### config.mk
export PLATFORM = ihp-sg13g2
export DESIGN_NAME = apu_reg_sequencer
export DESIGN_NICKNAME = d
export VERILOG_FILES = /design/src/rtl/apu_reg_sequencer.sv
export SDC_FILE = /design/constraint.sdc
export NUM_CORES = 1
export LEC_CHECK = 0
export BUFFER_PORTS_ARGS = -buffer_cell sg13g2_buf_2
export CORE_MARGIN = 30
export CORE_UTILIZATION = 45
export CTS_CLUSTER_DIAMETER = 120
export DETAILED_ROUTE_END_ITERATION = 10
export GPL_TIMING_DRIVEN = 1
export SKIP_CTS_REPAIR_TIMING = 1
export SLEW_MARGIN = 15
export SYNTH_ARGS = -nofsm -noshare
export SYNTH_HDL_FRONTEND = slang
export SYNTH_SLANG_ARGS = --single-unit
### constraint.sdc
create_clock -name CLK -period 2.8 [get_ports CLK]
set_clock_uncertainty 0.15 [all_clocks]
set_input_delay 0.42 -clock CLK [delete_from_list [all_inputs] [get_ports CLK]]
set_output_delay 0.42 -clock CLK [all_outputs]
set_load 0.005 [all_outputs]
### src/rtl/apu_reg_sequencer.sv
// Timed register-write scheduler for the APU window $4000-$401F, replaying queued writes on M2.
// Optional macro APU_SEQ_FLUSH_EN adds a flush input that empties the queue and abandons a pending wait.
module apu_reg_sequencer #(
   parameter int DEPTH   = 8,
   parameter int DELAY_W = 16
) (
   input  logic                         CLK,
   input  logic                         RES,
   input  logic                         M2,
   input  logic                         cmd_valid,
   output logic                         cmd_ready,
   input  logic [4:0]                   cmd_addr,
   input  logic [7:0]                   cmd_data,
   input  logic [DELAY_W-1:0]           cmd_delay,
`ifdef APU_SEQ_FLUSH_EN
   input  logic                         flush,
`endif
   output logic [4:0]                   RA,
   output logic [7:0]                   RD,
   output logic                         n_WR,
   output logic                         busy,
   output logic [$clog2(DEPTH+1)-1:0]   count,
   output logic                         done
);

   localparam int CW      = $clog2(DEPTH + 1);
   localparam int PW      = (DEPTH > 1) ? $clog2(DEPTH) : 1;
   localparam int ENTRY_W = 5 + 8 + DELAY_W;
   localparam logic [CW-1:0] FULL_COUNT = CW'(DEPTH);

   localparam logic [1:0] IDLE   = 2'd0;
   localparam logic [1:0] WAIT   = 2'd1;
   localparam logic [1:0] STROBE = 2'd2;

   logic [ENTRY_W-1:0] r_mem [DEPTH];
   logic [PW-1:0]      r_wrPtr;
   logic [PW-1:0]      r_rdPtr;
   logic [CW-1:0]      r_count;
   logic [1:0]         r_state;
   logic [DELAY_W-1:0] r_cnt;
   logic [4:0]         r_ra;
   logic [7:0]         r_rd;
   logic               r_nWr;
   logic               r_done;
   logic               r_m2Q;

   logic               w_flush;
   logic               w_rise;
   logic               w_fall;
   logic               w_push;
   logic               w_pop;
   logic [ENTRY_W-1:0] w_head;

`ifdef APU_SEQ_FLUSH_EN
   assign w_flush = flush;
`else
   assign w_flush = 1'b0;
`endif

   assign w_rise    = M2 & ~r_m2Q;
   assign w_fall    = ~M2 & r_m2Q;
   assign cmd_ready = (r_count != FULL_COUNT);
   assign w_push    = cmd_valid & cmd_ready & ~w_flush;
   assign w_pop     = (r_state == IDLE) && (r_count != '0) && !w_flush;
   assign w_head    = r_mem[r_rdPtr];

   assign RA    = r_ra;
   assign RD    = r_rd;
   assign n_WR  = r_nWr;
   assign done  = r_done;
   assign count = r_count;
   assign busy  = (r_state != IDLE) || (r_count != '0);

   // Storage carries no reset; occupancy and pointers decide what is valid.
   always_ff @(posedge CLK) begin
      if (w_push) begin
         r_mem[r_wrPtr] <= {cmd_addr, cmd_data, cmd_delay};
      end
   end

   always_ff @(posedge CLK) begin
      if (RES) begin
         r_wrPtr <= '0;
         r_rdPtr <= '0;
         r_count <= '0;
      end else if (w_flush) begin
         r_wrPtr <= '0;
         r_rdPtr <= '0;
         r_count <= '0;
      end else begin
         if (w_push) begin
            r_wrPtr <= r_wrPtr + 1'b1;
         end
         if (w_pop) begin
            r_rdPtr <= r_rdPtr + 1'b1;
         end
         if (w_push && !w_pop) begin
            r_count <= r_count + 1'b1;
         end else if (w_pop && !w_push) begin
            r_count <= r_count - 1'b1;
         end
      end
   end

   // Delay D counts down on M2 rises, so the write lands on rise D+1 after the pop.
   always_ff @(posedge CLK) begin
      if (RES) begin
         r_state <= IDLE;
         r_cnt   <= '0;
         r_ra    <= '0;
         r_rd    <= '0;
         r_nWr   <= 1'b1;
         r_done  <= 1'b0;
         r_m2Q   <= 1'b0;
      end else begin
         r_m2Q  <= M2;
         r_done <= 1'b0;
         case (r_state)
            IDLE: begin
               if (w_pop) begin
                  r_ra    <= w_head[ENTRY_W-1 -: 5];
                  r_rd    <= w_head[DELAY_W+7 -: 8];
                  r_cnt   <= w_head[DELAY_W-1:0];
                  r_state <= WAIT;
               end
            end
            WAIT: begin
               if (w_flush) begin
                  r_state <= IDLE;
               end else if (w_rise) begin
                  if (r_cnt == '0) begin
                     r_nWr   <= 1'b0;
                     r_state <= STROBE;
                  end else begin
                     r_cnt <= r_cnt - 1'b1;
                  end
               end
            end
            STROBE: begin
               if (w_fall) begin
                  r_nWr   <= 1'b1;
                  r_done  <= 1'b1;
                  r_state <= IDLE;
               end
            end
            default: begin
               r_nWr   <= 1'b1;
               r_state <= IDLE;
            end
         endcase
      end
   end

endmodule
### ihp-sg13g2_excerpts/config.mk
# From ihp-sg13g2/config.mk (excerpt)
# The design's config.mk overrides what is set with ?=.
export DONT_USE_CELLS += \
sg13g2_lgcp_1 \
sg13g2_sighold \
sg13g2_slgcp_1 \
sg13g2_dfrbp_2
export IO_PLACER_V ?= Metal2
export IO_PLACER_H ?= Metal3
export CORE_MARGIN ?= 17.5
export PLACE_DENSITY ?= 0.65
export MIN_ROUTING_LAYER    ?= Metal2
export MAX_ROUTING_LAYER    ?= Metal5
### ihp-sg13g2_excerpts/tech.lef
# From ihp-sg13g2/lef/sg13g2_tech.lef (excerpt)
LAYER Metal1
  TYPE ROUTING ;
  DIRECTION HORIZONTAL ;
  PITCH 0.42 ;
  WIDTH 0.16 ;
END Metal1
LAYER Metal2
  TYPE ROUTING ;
  DIRECTION VERTICAL ;
  PITCH 0.48 ;
  WIDTH 0.20 ;
END Metal2
LAYER Metal3
  TYPE ROUTING ;
  DIRECTION HORIZONTAL ;
  PITCH 0.42 ;
  WIDTH 0.20 ;
END Metal3
LAYER Metal4
  TYPE ROUTING ;
  DIRECTION VERTICAL ;
  PITCH 0.48 ;
  WIDTH 0.20 ;
END Metal4
LAYER Metal5
  TYPE ROUTING ;
  DIRECTION HORIZONTAL ;
  PITCH 0.42 ;
  WIDTH 0.20 ;
END Metal5
# From ihp-sg13g2/lef/sg13g2_stdcell.lef (excerpt)
SITE CoreSite
  CLASS CORE ;
  SIZE 0.48 BY 3.78 ;
END CoreSite
### ihp-sg13g2_excerpts/setRC.tcl
# From ihp-sg13g2/setRC.tcl (excerpt)
# Resistance in kohm and capacitance in pF, per um of wire. Final timing uses extracted values instead.
set_layer_rc -layer Metal2 -resistance 2.53519E-03 -capacitance 1.69121E-04
set_layer_rc -layer Metal3 -resistance 1.54329E-03 -capacitance 1.82832E-04
set_layer_rc -layer Metal4 -resistance 6.31424E-04 -capacitance 1.66454E-04
set_layer_rc -layer Metal5 -resistance 6.84051E-04 -capacitance 8.57431E-05
set_wire_rc -signal -resistance 2.07259E-03 -capacitance 1.73072E-04
set_wire_rc -clock -resistance 2.48603E-03 -capacitance 1.44812E-04
### ihp-sg13g2_excerpts/cells.lib
/* Excerpt of the cell library that the flow read, with its values unchanged. Cells: for some kinds
   of gate, the type with the most total area after synthesis of run 1. Some cells of the worst
   setup path after synthesis of run 1 are included. Some of that path's arcs have their delay
   table, in full. Of an arc's conditions, only those that set its delay on the path are kept.
   Further tables are examples, with their first few index points only. Other cells, attributes and
   tables are omitted. */
/* ihp-sg13g2/lib/sg13g2_stdcell_typ_1p20V_25C.lib */
library (sg13g2_stdcell_typ_1p20V_25C) {
  delay_model : table_lookup;
  capacitive_load_unit (1,pf);
  leakage_power_unit : "1pW";
  time_unit : "1ns";
  voltage_unit : "1V";
  nom_temperature : 25;
  nom_voltage : 1.2;
  operating_conditions (sg13g2_stdcell_typ_1p20V_25C) {
    process : 1;
    temperature : 25;
    voltage : 1.2;
  }
  power_lut_template (POWER_7x7ds1) {
    variable_1 : input_transition_time;
    variable_2 : total_output_net_capacitance;
  }
  lu_table_template (TIMING_DELAY_7x7ds1) {
    variable_1 : input_net_transition;
    variable_2 : total_output_net_capacitance;
  }
  power_lut_template (passive_POWER_7x1ds1) {
    variable_1 : input_transition_time;
  }
  cell (sg13g2_buf_2) {
    area : 9.072;
    pin (X) {
      direction : "output";
      function : "A";
      max_capacitance : 0.6;
      timing () {
        related_pin : "A";
        timing_sense : positive_unate;
        timing_type : combinational;
        cell_fall (TIMING_DELAY_7x7ds1) {
          index_1 ("0.0186, 0.0966, 0.174, 0.3294, 0.6408, 1.263, 2.5074");
          index_2 ("0.001, 0.0468, 0.078, 0.1296, 0.216, 0.36, 0.6");
          values ( \
            "0.0610477, 0.122568, 0.157706, 0.215185, 0.311077, 0.470558, 0.736255", \
            "0.0973287, 0.160149, 0.195372, 0.252816, 0.348678, 0.508213, 0.773823", \
            "0.121182, 0.185907, 0.221283, 0.278717, 0.374545, 0.533945, 0.799671", \
            "0.154834, 0.224317, 0.259635, 0.317004, 0.4127, 0.572011, 0.837483", \
            "0.200369, 0.278554, 0.314848, 0.371552, 0.466412, 0.625818, 0.890958", \
            "0.25536, 0.348347, 0.386094, 0.442896, 0.537948, 0.696205, 0.961124", \
            "0.323575, 0.436744, 0.478766, 0.539276, 0.635419, 0.794093, 1.05872" \
          );
        }
      }
    }
    pin (A) {
      direction : "input";
      capacitance : 0.00261926;
    }
  }
  cell (sg13g2_dfrbpq_1) {
    area : 48.9888;
    cell_leakage_power : 510.516;
    pin (Q) {
      direction : "output";
      function : "IQ";
      max_capacitance : 0.3;
    }
    pin (CLK) {
      direction : "input";
      capacitance : 0.00276968;
      internal_power () {
        rise_power (passive_POWER_7x1ds1) {
          index_1 ("0.0186, 0.0966");
          values ( \
            "0.0110468, 0.0106605" \
          );
        }
      }
    }
    pin (D) {
      direction : "input";
      capacitance : 0.00141962;
    }
    pin (RESET_B) {
      direction : "input";
      capacitance : 0.00508666;
    }
    ff (IQ,IQN) {
      clear : "RESET_B'";
      clocked_on : "CLK";
      next_state : "D";
    }
  }
  cell (sg13g2_mux2_1) {
    area : 18.144;
    cell_leakage_power : 246.339;
    pin (X) {
      direction : "output";
      function : "(!S*A0)+(S*A1)";
      max_capacitance : 0.3;
      internal_power () {
        related_pin : "S";
        rise_power (POWER_7x7ds1) {
          index_1 ("0.0186, 0.0966, 0.174");
          index_2 ("0.001, 0.0234, 0.039");
          values ( \
            "0.00907677, 0.00945737, 0.00948487", \
            "0.00898543, 0.00934673, 0.00940513", \
            "0.00895423, 0.00924473, 0.00930633" \
          );
        }
      }
    }
    pin (A0) {
      direction : "input";
      capacitance : 0.00278055;
    }
    pin (A1) {
      direction : "input";
      capacitance : 0.00288461;
    }
    pin (S) {
      direction : "input";
      capacitance : 0.00505031;
    }
  }
  cell (sg13g2_nor2_1) {
    area : 7.2576;
    cell_leakage_power : 82.9235;
    pin (Y) {
      direction : "output";
      function : "!(A+B)";
      max_capacitance : 0.3;
    }
    pin (A) {
      direction : "input";
      capacitance : 0.00304068;
    }
    pin (B) {
      direction : "input";
      capacitance : 0.00291906;
    }
  }
  cell (sg13g2_o21ai_1) {
    area : 9.072;
    pin (Y) {
      direction : "output";
      function : "!((A1+A2)*B1)";
      max_capacitance : 0.3;
      timing () {
        related_pin : "B1";
        timing_sense : negative_unate;
        timing_type : combinational;
        when : "(!A1 * A2)";
        cell_fall (TIMING_DELAY_7x7ds1) {
          index_1 ("0.0186, 0.0966, 0.174, 0.3294, 0.6408, 1.263, 2.5074");
          index_2 ("0.001, 0.0234, 0.039, 0.0648, 0.108, 0.18, 0.3");
          values ( \
            "0.0305325, 0.125421, 0.189685, 0.295857, 0.473533, 0.769475, 1.2627", \
            "0.0513187, 0.164905, 0.230136, 0.336448, 0.514298, 0.81075, 1.30396", \
            "0.0623565, 0.198658, 0.268314, 0.376429, 0.554242, 0.850408, 1.34397", \
            "0.0764785, 0.250706, 0.332275, 0.450627, 0.633447, 0.929889, 1.42266", \
            "0.0946925, 0.325776, 0.429484, 0.57201, 0.778373, 1.08925, 1.58432", \
            "0.116567, 0.429012, 0.565673, 0.750947, 1.00547, 1.36629, 1.89842", \
            "0.139551, 0.558188, 0.747135, 0.995308, 1.33004, 1.78661, 2.42144" \
          );
        }
      }
    }
    pin (A1) {
      direction : "input";
      capacitance : 0.00337155;
    }
    pin (A2) {
      direction : "input";
      capacitance : 0.0033406;
    }
    pin (B1) {
      direction : "input";
      capacitance : 0.00320963;
    }
  }
}
Word level (Yosys, flattened, before mapping)

Memories as Yosys holds them, arrays and structs flattened. A register that Yosys moved wholly into a read port is not among the register bits.
Index checks and enable logic that the tools add are counted.

$add $sub $neg: 5
$mul: 0
Divide/modulo/power cells: 0
$lt $le $gt $ge: 0
Eq/ne operators: 8
Shifts and indexed selects: 0
Muxes and demuxes: 20
Bitwise operators: 7
Reductions and logical operators: 17

Operator list:

| cell                    | count |
|---|---|
| $mux W16                | 3 |
| $pmux W16 S2            | 1 |
| $logic_not A16 Y1       | 1 |
| $sub A16 B1 Y16 const B | 1 |
| $reduce_and A4 Y1       | 3 |
| $mux W2                 | 4 |
| $mux W4                 | 2 |
| $ne A2 B2 Y1 const B    | 4 |
| $add A3 B1 Y3 const B   | 2 |
| $mux W1                 | 6 |
| $mux W3                 | 2 |
| $pmux W2 S3             | 1 |
| $reduce_bool A2 Y1      | 3 |
| $add A4 B1 Y4 const B   | 1 |
| $ne A4 B4 Y1 const B    | 1 |
| $not A1 Y1              | 4 |
| $reduce_bool A4 Y1      | 1 |
| $sub A4 B1 Y4 const B   | 1 |
| $and A1 B1 Y1           | 3 |
| $logic_and A1 B1 Y1     | 3 |
| $pmux W1 S3             | 1 |
| $eq A2 B1 Y1 const B    | 1 |
| $eq A2 B2 Y1 const B    | 1 |
| $logic_not A1 Y1        | 2 |
| 5 further kinds         | 5 |

Register bits after elaboration: 44
Latch bits: 0
Memory bits (writable): 232
Memory bits (read-only): 0
Bits of input ports: 33
Output and inout bits: 21
Word-level logic and storage cells: 68
Memories: 1

Memory list:

| name  | depth | bits a word | read ports | clocked after memory_dff | wr ports | line | RTL |
|---|---|---|---|---|---|---|---|
| r_mem | 8     | 29          | 1          | 1                        | 1        | 35   | `logic [ENTRY_W-1:0] r_mem [DEPTH];` |

Longest topological paths before layout

Gate-level depths: netlist of run 1.

Depth in word-level cells: 6
Depth in mapped cells: 10
Gate-level depth less buffers: 5

Worst setup path after synthesis of run 1

Ideal clock, no wire load.

Path kind: input to register
From: input cmd_valid
To: memory r_mem[4][18] (netlist bit)
Data arrival time: 1.325 ns
Required time: 2.528 ns
Path slack: 1.203 ns
Stages: 9
Buffers on the path: 5
Path through: buf_1 > o21ai_1 > buf_2 > nor2_1 > and3_1 > buf_2 > buf_8 > buf_4 > mux2_1

Word-level cells in the longest chain between the ends: 3

Ends and longest elaborated chain:

| item                          | line | RTL |
|---|---|---|
| from (decl)                   | 10   | `input logic cmd_valid,` |
| $and A1 B1 Y1                 | 63   | `assign w_push = cmd_valid & cmd_ready & ~w_flush;` |
| $mux W1                       | 76   | `if (w_push) begin` |
| $mux W1 (not written as such) | 77   | `r_mem[r_wrPtr] <= {cmd_addr, cmd_data, cmd_delay};` |
| to (decl)                     | 35   |  |

No other way between the ends.

Worst setup path in the final report of run 1

From: register r_cnt[11]
To: register r_cnt[0]

Word-level cells in the longest chain between the ends: 3

Ends and longest elaborated chain:

| item                        | line | RTL |
|---|---|---|
| from (decl)                 | 40   | `logic [DELAY_W-1:0] r_cnt;` |
| from (signal assigned)      | 123  | `r_cnt <= w_head[DELAY_W-1:0];` |
| from (signal assigned)      | 135  | `r_cnt <= r_cnt - 1'b1;` |
| $logic_not A16 Y1           | 131  | `if (r_cnt == '0) begin` |
| $ne A2 B2 Y1 (no line)      | n/a  |  |
| $reduce_and A4 Y1 (no line) | n/a  |  |

No other way between the ends.
A chain may end at the register's enable or synchronous reset.

Use of the excerpt's cells after synthesis of run 1

Instances and area:

| cell             | count | area of all instances (um^2) |
|---|---|---|
| dfrbpq_1         | 279   | 13667.9 |
| mux2_1           | 258   | 4681.2 |
| nor2_1           | 53    | 384.7 |
| buf_2            | 27    | 244.9 |
| o21ai_1          | 23    | 208.7 |
| other types (31) | 307   | 4804.3 |
| total            | 947   | 23991.6 |

Worst setup path after synthesis of run 1, arc by arc

Ideal clock, no wire load.

Path kind: input to register
Input arrival: 0.4200 ns

Arc by arc:

| cell    | arc     | transitions  | slew at the input (ns) | load (pF) | arc delay (ns) |
|---|---|---|---|---|---|
| buf_1   | A -> X  | rise -> rise | 0.0000                 | 0.0182    | 0.0921 |
| o21ai_1 | B1 -> Y | rise -> fall | 0.0828                 | 0.0026    | 0.0554 |
| buf_2   | A -> X  | fall -> fall | 0.0398                 | 0.0166    | 0.0920 |
| nor2_1  | B -> Y  | fall -> rise | 0.0388                 | 0.0083    | 0.0854 |
| and3_1  | C -> X  | rise -> rise | 0.0888                 | 0.0027    | 0.1347 |
| buf_2   | A -> X  | rise -> rise | 0.0330                 | 0.0114    | 0.0789 |
| buf_8   | A -> X  | rise -> rise | 0.0356                 | 0.0497    | 0.0833 |
| buf_4   | A -> X  | rise -> rise | 0.0386                 | 0.0510    | 0.1225 |
| mux2_1  | S -> X  | rise -> fall | 0.0670                 | 0.0014    | 0.1606 |

Data arrival time: 1.3248 ns
Required time: 2.5279 ns
Path slack: 1.2031 ns

==> results of run 1 <==
## power by group through the flow
stage               combinational (W)  sequential, W  clock [W]
finish                        0.00199        0.00655    0.00349
global placement              0.00198        0.00659          0
detailed placement            0.00200        0.00660          0
global route                  0.00220        0.00661    0.00367
CTS                           0.00201        0.00656    0.00353
floorplan                     0.00165        0.00648          0
## flip-flops by register name (all words and copies together), names as in the netlist, named ones only
register  cells
r_mem       232
r_cnt        16
r_m2Q         1
RA            5
r_rdPtr       3
r_state       2
r_wrPtr       3
RD            8
n_WR          1
count         4
done          1
## cell type report
type                    count  area (µm²)  share of cell area, %
inverters                   7        38.1                  0.136
repair buffers            138        1110                   3.95
clock buffers              49        2030                   7.24
multi-input cells         552        9130                   32.6
flip-flops and latches    279       13700                   48.8
clock inverters             1        5.44                 0.0194
tie cells                 279        2020                   7.23
## synthesized netlist by cell type
| library cell | number |
|---|---|
| sg13g2_buf_16 | 1 |
| sg13g2_a221oi_1 | 7 |
| sg13g2_nor4_1 | 8 |
| sg13g2_nor2b_2 | 1 |
| sg13g2_nor2_1 | 53 |
| sg13g2_or2_2 | 1 |
| sg13g2_nand2b_1 | 6 |
| sg13g2_dfrbpq_1 | 279 |
| sg13g2_or2_1 | 8 |
| sg13g2_or3_1 | 2 |
| sg13g2_nand3_1 | 7 |
| sg13g2_buf_4 | 21 |
| sg13g2_mux4_1 | 58 |
| sg13g2_xor2_1 | 3 |
| sg13g2_buf_2 | 27 |
| sg13g2_mux2_1 | 258 |
| sg13g2_nand4_1 | 7 |
| sg13g2_tiehi | 1 |
| sg13g2_or4_1 | 11 |
| sg13g2_a22oi_1 | 6 |
| sg13g2_dlygate4sd2_1 | 1 |
| sg13g2_buf_1 | 51 |
| sg13g2_xnor2_1 | 3 |
| sg13g2_inv_1 | 7 |
| sg13g2_nand2_1 | 25 |
| sg13g2_mux2_2 | 1 |
| sg13g2_and2_1 | 6 |
| sg13g2_a21o_1 | 5 |
| sg13g2_nor3_2 | 2 |
| sg13g2_o21ai_1 | 23 |
| sg13g2_nand3b_1 | 1 |
| sg13g2_buf_8 | 7 |
| sg13g2_nor2b_1 | 5 |
| sg13g2_a21oi_1 | 22 |
| sg13g2_and3_1 | 4 |
| sg13g2_nor3_1 | 19 |
## layout by cell type, fill, tap and decap left out, types with 2 or more instances in the layout
| cell | netlist | routed |
|---|---|---|
| sg13g2_a21o_1 | 5 | 5 |
| sg13g2_a21oi_1 | 22 | 22 |
| sg13g2_a221oi_1 | 7 | 7 |
| sg13g2_a22oi_1 | 6 | 6 |
| sg13g2_and2_1 | 6 | 6 |
| sg13g2_and3_1 | 4 | 4 |
| sg13g2_buf_1 | 51 | 80 |
| sg13g2_buf_16 | 1 | 40 |
| sg13g2_buf_2 | 27 | 58 |
| sg13g2_buf_8 | 7 | 9 |
| sg13g2_dfrbpq_1 | 279 | 279 |
| sg13g2_inv_1 | 7 | 8 |
| sg13g2_mux2_1 | 258 | 258 |
| sg13g2_mux4_1 | 58 | 58 |
| sg13g2_nand2_1 | 25 | 25 |
| sg13g2_nand2b_1 | 6 | 6 |
| sg13g2_nand3_1 | 7 | 7 |
| sg13g2_nand4_1 | 7 | 7 |
| sg13g2_nor2_1 | 53 | 53 |
| sg13g2_nor2b_1 | 5 | 5 |
| sg13g2_nor3_1 | 19 | 19 |
| sg13g2_nor3_2 | 2 | 2 |
| sg13g2_nor4_1 | 8 | 8 |
| sg13g2_o21ai_1 | 23 | 23 |
| sg13g2_or2_1 | 8 | 8 |
| sg13g2_or3_1 | 2 | 2 |
| sg13g2_or4_1 | 11 | 11 |
| sg13g2_tiehi | 1 | 279 |
| sg13g2_xnor2_1 | 3 | 3 |
| sg13g2_xor2_1 | 3 | 3 |
## layer usage
metal   global-route usage, %  part of all wire [%]  wire length [µm]  up-vias
Metal1                      -                     -                 -     4138
Metal2                   14.6                    52             20800     3494
Metal3                   10.7                    47             19000       50
Metal4                      0                  0.74               296        0
Metal5                      0                     0                 0        -
## critical path: cells and delay by family (launching register included)
kind | cells | cell delay [ps]
and+or+nand+nor | 2 | 540
DFF | 1 | 210
AOI/OAI and AO/OA | 2 | 250
buffers and inverters | 2 | 390
muxes | 1 | 240
## path summary, 6_finish.rpt
check / slack [ps] / startpoint / cells after the start / end
setup / recovery: 890 / r_cnt[11]$_SDFFE_PP0P_ / 7 / r_cnt[0]$_SDFFE_PP0P_
setup reg to reg: 890 / r_cnt[11]$_SDFFE_PP0P_ / 7 / r_cnt[0]$_SDFFE_PP0P_
hold / removal: 120 / M2 / 2 / r_m2Q$_SDFF_PP0_
hold reg to reg: 150 / r_cnt[6]$_SDFFE_PP0P_ / 2 / r_cnt[6]$_SDFFE_PP0P_
## cells by family (layout without fill, tap and decap cells)
logic type	Yosys count	after routing	share of synthesized area [%]
xor+xnor	6	6	0.363
mux	317	317	28.8
other cells	1	279	0.0303
flops	279	279	57.0
compound gates	63	63	2.66
simple gates	166	166	6.24
buf+inv	115	195	4.93
## stage by stage
step / cells / hold slack (ps) / total power, W
2_1_floorplan: 1225 / 120 / 0.00814
3_3_place_gp: 1255 / 137 / 0.00857
3_5_place_dp: 1255 / 148 / 0.00860
4_1_cts: 1305 / 92.1 / 0.0121
5_1_grt: 1305 / 82.5 / 0.0125
6_report: 1305 / 124 / 0.0120
==> out/summary.md, run 1 <==
The run gives 0 as the max-fanout violation count. Once detail routing completed, the nets flagged for antenna violations numbered 0. The leakage power was 1760 nW.

The most prevalent standard cell on the critical path was sg13g2_buf_1. In the final design database the tool counted 1334 nets. CTS saw 279 sinks. The logs give 29.0% for the share of total power in the clock network and 29500 µm for the HPWL after detailed placement.

The relative slew slack is 77.9%, and the maximum net fanout on the critical path is 8. The logs give 1 for the total of warnings raised by yosys and 0 for the number of diodes. The logs give 947 for the synthesized netlist cell count and 61 for the number of rows in the core area.

The final worst setup slack was 894 ps; the die outline width was 291 µm. The number of CTS-inserted buffers came out at 44. The cell type contributing the most total cell area after synthesis was sg13g2_dfrbpq_1. The analysis attributes to net switching a power of 0.00241 W. The area share of the largest cell type after synthesis was 57.0%; the sequential fraction of the synthesis area was 57.0%.

For this design the ratio of total power to cell area is 430 nW/µm². The H-tree was split into 3 levels. The number of register bits inferred by synthesis was 279. On the critical path, the stage with the largest delay is an instance of sg13g2_nor4_1. The worst setup path is launched from a flip-flop. The average cell area after synthesis is 25.3 µm², and the number of tapcells is 0. Combinational logic is responsible for 16.5% of the overall power. Using the TritonRoute via totals, the vias-per-cell ratio works out to 5.89. The cell area after synthesis is 24000 µm².

Port buffer count: 53. The flow ran to the end, and the final reports show no timing, DRC or antenna violations. The final-report hold violation count was 0; the switching part of the total was 20.0%. The delay of the slowest critical-path stage is 310 ps. The utilization of the core after routing is 52.7%. The smallest clock period supported by the final layout is computed as 1910 ps. Number of global-route vias before repair: 8465. The worst-case vdd ir drop came out at 5.73 mV. Before CTS, the worst setup slack after placement is 776 ps. STA puts the critical path data arrival time at 1940 ps. The detailed router finished its first iteration with 330 violations. The tools report the cell chosen for the clock root as sg13g2_buf_8. The final setup violation count is 0, and the global route total overflow is 0. The post-route netlist has 8.58% of its cells at a drive strength greater than 1. Sorting the synthesized cells by area gives the leading types as sg13g2_dfrbpq_1 (57%), sg13g2_mux2_1 (20%), sg13g2_mux4_1 (9.2%). The clock reaches the later pin of the worst-skew pair after 310 ps. The tools report the wire length of the first global-routing pass as 61400 µm.

Proportion of power drawn by flip-flops and latches: 54.5%. Wires add up to 40100 µm. For the number of search-and-repair iterations in the first detailed-routing pass, the log shows 4.

The total number of vias came out at 7682. Entering global routing, the biggest net connects 9 pins. The die is 291 µm tall.

The initial antenna violation count was 0. The die covers 84600 µm². The total area inside the core boundary comes to 53100 µm². The internal power of the cells totals 0.00963 W.

The required time reported for the critical path endpoint is 2830 ps. TritonCTS built the clock tree. The logs give 0 for the count of maximum capacitance violations and 2720 for the count of fill cells added during filler insertion.

Of the available clock period, the critical path in the final layout requires 68.1%. At the end of routability-driven placement, the weighted congestion stood at 0.494. The I/O pin count was 54; the deepest clock path buffer count was 3. The run gives 45.2% as the starting density of the core. In this run, distinct cell masters in the synthesized netlist total 36.

At the pin with the least slew margin, the transition time is 553 ps. The signal on the critical path passes through nor4_1, nor2b_2, a21o_1, buf_1, buf_1, mux2_2, a21oi_1. The tools report the number of slew-limit violations in the final report as 0. Across every metal layer, demand over resource in global routing totals 6.22%. The routed wire length per instance was 30.7 µm.

Once layout is done, the placed cells without fillers occupy 28000 µm². The maximum operating frequency is 0.525 GHz. Clock-pin slew was measured on the worst setup and hold paths at 20 ps. Setup repair after global routing left no endpoint under its margin. In this run the worst hold path is classified as in -> reg. The run gives 26000 µm² as the cell area after placement. Critical path class: reg -> reg. STA classifies the critical path endpoint as a flip-flop. The setup TNS came out at 0 ps.

The growth of design area from synthesis to finish was 16.7%. In the routed design, unresolved DRC markers number 0.
Power figures use the tool's default switching activity.
==> run 2, diff against run 1 <==
Settings changed: PLACE_DENSITY set to 0.66.
Clock period 2.8 ns to 1.7 ns, I/O delays scaled along.
==> run 2 against run 1 <==
Against the previous run:
- count of clock-buffer cells in the layout did not move
- routed wire length grew 1.0%
- utilization is 1.1 points higher
- via count up 1.0%
- critical endpoint is now r_cnt[14]$_SDFFE_PP0P_
- largest power group unchanged
- total power grew 66%
- critical path type is now in -> reg
- clock power rose by 65%
- global-route usage about the same
- register-to-register slack lost 770 ps
- non-clock buffer count increased by 23
- design area up 2.0%
- sequential share of layout area decreased by 0.96 points
- cell count is 1.8% higher
==> out/summary.md, run 2 (same netlist as run 1, synthesis figures left out) <==
The run finished with clean final reports. Clock transition at the registers of the reported paths: 30 ps (was 20 ps). Setup repair after global routing left no endpoint under its margin. The final-stage net count was 1357 (was 1334). The routed wire length per instance works out to 30.5 µm (was 30.7 µm). The I/O pin count is 54 (unchanged). Number of global-route vias before repair: 8705 (was 8465). The logs give 0 ps (unchanged) for the setup TNS and 0 (unchanged) for the count of maximum capacitance violations. The deepest clock path buffer count was 3 (unchanged). The worst path arrival time came out at 1620 ps (was 1940 ps). Violation count after the first detailed-route iteration: 258 (was 330). The HPWL after detailed placement was 29900 µm (was 29500 µm). The final setup violation count was 0 (unchanged); the final cycle utilization of the critical path was 92.6%. The growth of design area from synthesis to finish was 19.1% (was 16.7%); the height of the die was 291 µm (unchanged). The run gives 310 ps (about the same) as the insertion delay to the later sink of the worst-skew pair.

The final period demand of the worst path was 1570 ps. Number of search-and-repair iterations in the first detailed-routing pass: 4 (unchanged). The placeable core region was 53100 µm² (unchanged).

The initial antenna violation count was 0 (unchanged). The tools report the global route total overflow as 0 (unchanged). The number of CTS-inserted buffers came out at 44 (unchanged).

The tools report the wire length of the first global-routing pass as 61900 µm (was 61400 µm). The startpoint class of the critical path is an input pin (was a flip-flop). The maximum operating frequency was 0.636 GHz; the count of antenna-violating nets left after detailed routing was 0 (unchanged).

The global-route usage over all layers is 6.25% (was 6.22%), and the number of diodes is 0 (unchanged). Weighted congestion reported at the end of routability-driven placement: 0.495 (was 0.494). The area of the die was 84600 µm² (unchanged); the total number of vias was 7759 (was 7682). Final-report hold violation count: 0 (unchanged). For the final cell count without fillers, the log shows 1328 (was 1305).

The maximum net fanout on the critical path was 6 (was 8); the utilization of the core after routing was 53.8% (was 52.7%). The H-tree depth reported by CTS is 3 (unchanged). The port buffer count was 53 (unchanged). The critical path class is in -> reg (was reg -> reg). Most used cells in the layout excluding fill and tap cells: sg13g2_dfrbpq_1 (279), sg13g2_tiehi (279), sg13g2_mux2_1 (258) (unchanged). For the total placed cells including tap cells, the log shows 1277 (was 1255). The slew at the pin closest to its max-slew limit is 385 ps (was 553 ps). The logs give 0.0200 W (was 0.0120 W) for the overall power consumption and 0 (unchanged) for the number of slew-limit violations in the final report. The logs give 1740 nW (was 1760 nW) for the leakage power and 1740 ps (was 2830 ps) for the required time reported for the critical path endpoint. The tools report the starting density of the core as 45.2% (unchanged). Register with the most flip-flops: r_mem (unchanged). The ratio of total power to cell area was 700 nW/µm² (was 430 nW/µm²). The number of rows in the core area came out at 61 (unchanged). TritonCTS built the clock tree.

The relative slew slack is 84.7% (was 77.9%). Cell chosen for the clock root: sg13g2_buf_8 (unchanged). The die outline width is 291 µm (unchanged), and the pin count of the biggest net entering global routing is 9 (unchanged).

The flip-flop count of the largest register after layout is 232 (unchanged), and the number of tapcells is 0 (unchanged). The number of clock sinks was 279 (unchanged). For the max-fanout violation count, the log shows 0 (unchanged). Detailed-route DRC error count: 0 (unchanged). The worst min-delay path category was in -> reg (unchanged). The share of cells above drive strength 1 was 12.3% (was 8.58%). The average vias per placed instance came out at 5.84 (was 5.89).

The type of element capturing the critical path was a flip-flop (unchanged). The logs give 40500 µm (was 40100 µm) for the total length of routed wires and 6.92 mV (was 5.73 mV) for the worst-case vdd ir drop.
[run 2: cell count changes in the layout (fill, tap and decap cells not counted)]
cell and delta:
sg13g2_buf_8 +13, sg13g2_buf_4 +12, sg13g2_buf_1 -29, sg13g2_buf_2 +25, sg13g2_buf_16 +1, sg13g2_dlygate4sd3_1 +1
[run 2: cell type report]
| class | count | area [µm²] |
|---|---|---|
| tie | 279 | 2020 |
| multi-input combinational | 552 | 9130 |
| sequential | 279 | 13700 |
| clock buffer | 49 | 2030 |
| fill | 2719 | 24600 |
| timing repair buffer | 161 | 1670 |
| clock inverter | 1 | 5.44 |
| inverter | 7 | 38.1 |
[run 2: where the power goes]
group	switching, W	total [W]	internal, W
logic	0.00163	0.00346	0.00183
registers	0.000403	0.0108	0.0104
clock network	0.00196	0.00576	0.00379
[run 2: worst max-delay path, cell delays in order]
cell and delay (ps):
sg13g2_dlygate4sd3_1 340, sg13g2_buf_2 80, sg13g2_nor2b_1 160, sg13g2_nand2_1 130, sg13g2_a21o_1 220, sg13g2_buf_1 150, sg13g2_a221oi_1 180, sg13g2_a21o_1 100
[run 2: path summary, 6_finish.rpt]
kind	start	to	slack (ps)	cells after the start
hold reg to reg	r_cnt[6]$_SDFFE_PP0P_	r_cnt[6]$_SDFFE_PP0P_	150	2
setup / recovery	M2	r_cnt[14]$_SDFFE_PP0P_	130	8
setup reg to reg	count[3]$_SDFFE_PP0P_	r_mem[3][1]$_DFFE_PP_	130	6
hold / removal	cmd_delay[13]	r_mem[0][13]$_DFFE_PP_	40	2
[run 2: metal layers]
metal	up-vias	track usage (%)	routed length (µm)	part of all wire, %
Metal5	-	0	0	0
Metal3	100	10.4	18700	46
Metal1	4189	-	-	-
Metal4	0	0.0504	881	2.2
Metal2	3470	15.0	20900	52
[run 2: stage by stage]
stage	area (µm²)	setup slack [ps]	hold WS, ps
6_report	28600	126	43.6
5_1_grt	28600	4.74	15.9
4_1_cts	28500	97.5	-66.7
3_5_place_dp	26500	113	136
3_3_place_gp	26500	143	135
2_1_floorplan	26000	251	120
==> run 3, diff against run 2 <==
Settings changed: CELL_PAD_IN_SITES_DETAIL_PLACEMENT set to 0, CELL_PAD_IN_SITES_GLOBAL_PLACEMENT set to 1, PLACE_DENSITY 0.66 to not set, PLACE_DENSITY_LB_ADDON set to 0.1.
==> run 3 against run 2 <==
Against the previous run:
- sequential cell count did not move
- routed wire length up 1.7%
- count of clock-buffer cells in the layout unchanged
- setup slack improved by 21 ps
- sequential share of layout area barely moved
- clock power barely moved
- cell count rose by 0.53%
- register-to-register slack gained 20 ps
==> out/summary.md, run 3 (same netlist as run 1, synthesis figures left out) <==
The run finished with clean final reports. The HPWL after detailed placement was 30200 µm (was 29900 µm). The logs give 6.33% (was 6.25%) for the global-route usage over all layers and 1364 (was 1357) for the final-stage net count. The required time reported for the critical path endpoint is 1730 ps (was 1740 ps). The startpoint class of the critical path is a flip-flop (was an input pin). The tools report the type of element capturing the critical path as a flip-flop (unchanged).

The logs give 1730 nW (was 1740 nW) for the leakage power and 7769 (was 7759) for the total number of vias. The number of global-route vias before repair was 8809 (was 8705); the clock transition at the registers of the reported paths was 30 ps (about the same). The number of instances on the worst hold path works out to 2 (unchanged). The number of diodes came out at 0 (unchanged). The insertion delay to the later sink of the worst-skew pair is 310 ps (about the same), and the growth of design area from synthesis to finish is 18.9% (was 19.1%). The flip-flop count of the largest register after layout is 232 (unchanged). The tools report the deepest clock path buffer count as 3 (unchanged). H-tree depth reported by CTS: 3 (unchanged).

Worst path arrival time: 1580 ps (was 1620 ps). TritonCTS built the clock tree. Final-report hold violation count: 0 (unchanged). The port buffer count is 53 (unchanged), and the I/O pin count is 54 (unchanged). The final cycle utilization of the critical path was 91.3% (was 92.6%). The tools report the final-layout worst hold slack as 55.1 ps (was 43.6 ps). Most used cells in the layout excluding fill and tap cells: sg13g2_dfrbpq_1 (279), sg13g2_tiehi (279), sg13g2_mux2_1 (258) (unchanged).

Critical path class: reg -> reg (was in -> reg). The register with the most flip-flops is r_mem (unchanged). The final setup violation count was 0 (unchanged). The area of the die was 84600 µm² (unchanged).

The routed wire length per instance is 30.8 µm (was 30.5 µm), and the height of the die is 291 µm (unchanged). The count of antenna-violating nets left after detailed routing was 0 (unchanged). The die outline width came out at 291 µm (unchanged).

The pin count of the biggest net entering global routing is 9 (unchanged), and the utilization of the core after routing is 53.7% (was 53.8%). The logs give 0 (unchanged) for the global route total overflow and 45.2% (unchanged) for the starting density of the core. Total length of routed wires: 41200 µm (was 40500 µm). The final period demand of the worst path came out at 1550 ps (was 1570 ps). For the number of CTS-inserted buffers, the log shows 44 (unchanged).

The placeable core region was 53100 µm² (unchanged). The run gives 0.0200 W (about the same) as the overall power consumption. The share of cells above drive strength 1 was 11.9% (was 12.3%); the worst reg2reg path depth was 6 (unchanged). The worst min-delay path category is in -> reg (unchanged). The tools report the maximum operating frequency as 0.644 GHz (was 0.636 GHz).

The number of slew-limit violations in the final report is 0 (unchanged), and the ratio of total power to cell area is 700 nW/µm² (about the same). The cell chosen for the clock root was sg13g2_buf_8 (unchanged). Setup repair after global routing left no endpoint under its margin. The number of tapcells is 0 (unchanged), and the initial antenna violation count is 0 (unchanged).

The wire length of the first global-routing pass is 62800 µm (was 61900 µm), and the number of rows in the core area is 61 (unchanged). The average vias per placed instance is 5.82 (was 5.84), and the relative slew slack is 88.1% (was 84.7%). The logs give 212 (was 258) for the violation count after the first detailed-route iteration and 0 (unchanged) for the max-fanout violation count. The count of maximum capacitance violations came out at 0 (unchanged). The maximum net fanout on the critical path is 8 (was 6), and the weighted congestion reported at the end of routability-driven placement is 0.480 (was 0.495). The slew at the pin closest to its max-slew limit is 298 ps (was 385 ps), and the worst-case vdd ir drop is 11.9 mV (was 6.92 mV). The setup TNS came out at 0 ps (unchanged).

The run gives 279 (unchanged) as the number of clock sinks. The total placed cells including tap cells was 1282 (was 1277). The logs give 1335 (was 1328) for the final cell count without fillers and 0 (unchanged) for the detailed-route DRC error count.

The tools report the number of search-and-repair iterations in the first detailed-routing pass as 5 (was 4).
==> run 3: cell count changes in the layout (fill, tap and decap cells not counted), sizes merged <==
cell and change:
buf +5, dlygate4sd3 +2
==> run 3: report_power, final <==
group	switching [W]	internal, W	total [W]
clock	0.00197	0.00380	0.00577
combinational	0.00164	0.00180	0.00345
sequential	0.000407	0.0104	0.0108
total	0.00402	0.0160	0.0200
==> run 3: through the flow <==
step                area, µm²  setup WS [ps]
floorplan               26000            251
global placement        26400            126
detailed placement      26400            107
CTS                     28500            103
global route            28500           4.18
finish                  28500            147
==> run 3: final timing paths <==
| path | startpoint | endpoint | slack, ps |
|---|---|---|---|
| hold / removal | cmd_addr[4] | r_mem[6][28]$_DFFE_PP_ | 60 |
| setup / recovery | r_cnt[0]$_SDFFE_PP0P_ | r_cnt[11]$_SDFFE_PP0P_ | 150 |
| setup reg to reg | r_cnt[0]$_SDFFE_PP0P_ | r_cnt[11]$_SDFFE_PP0P_ | 150 |
| hold reg to reg | r_cnt[6]$_SDFFE_PP0P_ | r_cnt[6]$_SDFFE_PP0P_ | 150 |
==> run 3: final cells by class <==
type,instances,area (µm²)
timing repair buffer,168,1630
clock buffer,49,2030
clock inverter,1,5.44
tie,279,2020
sequential,279,13700
multi-input combinational,552,9140
inverter,7,38.1
fill,2744,24600
==> run 3: critical path: stages, from the launching register on <==
cell and delay [ps]:
sg13g2_dfrbpq_1 200, sg13g2_or4_1 250, sg13g2_buf_1 160, sg13g2_nor4_1 270, sg13g2_a221oi_1 160, sg13g2_or4_1 180
sg13g2_o21ai_1 40
==> run 3: layer usage <==
| layer | wire [µm] | vias to the layer above | global-route usage [%] |
|---|---|---|---|
| Metal5 | 0 | - | 0 |
| Metal4 | 169 | 0 | 0 |
| Metal3 | 19100 | 44 | 10.9 |
| Metal2 | 21800 | 3517 | 14.8 |
| Metal1 | - | 4208 | - |
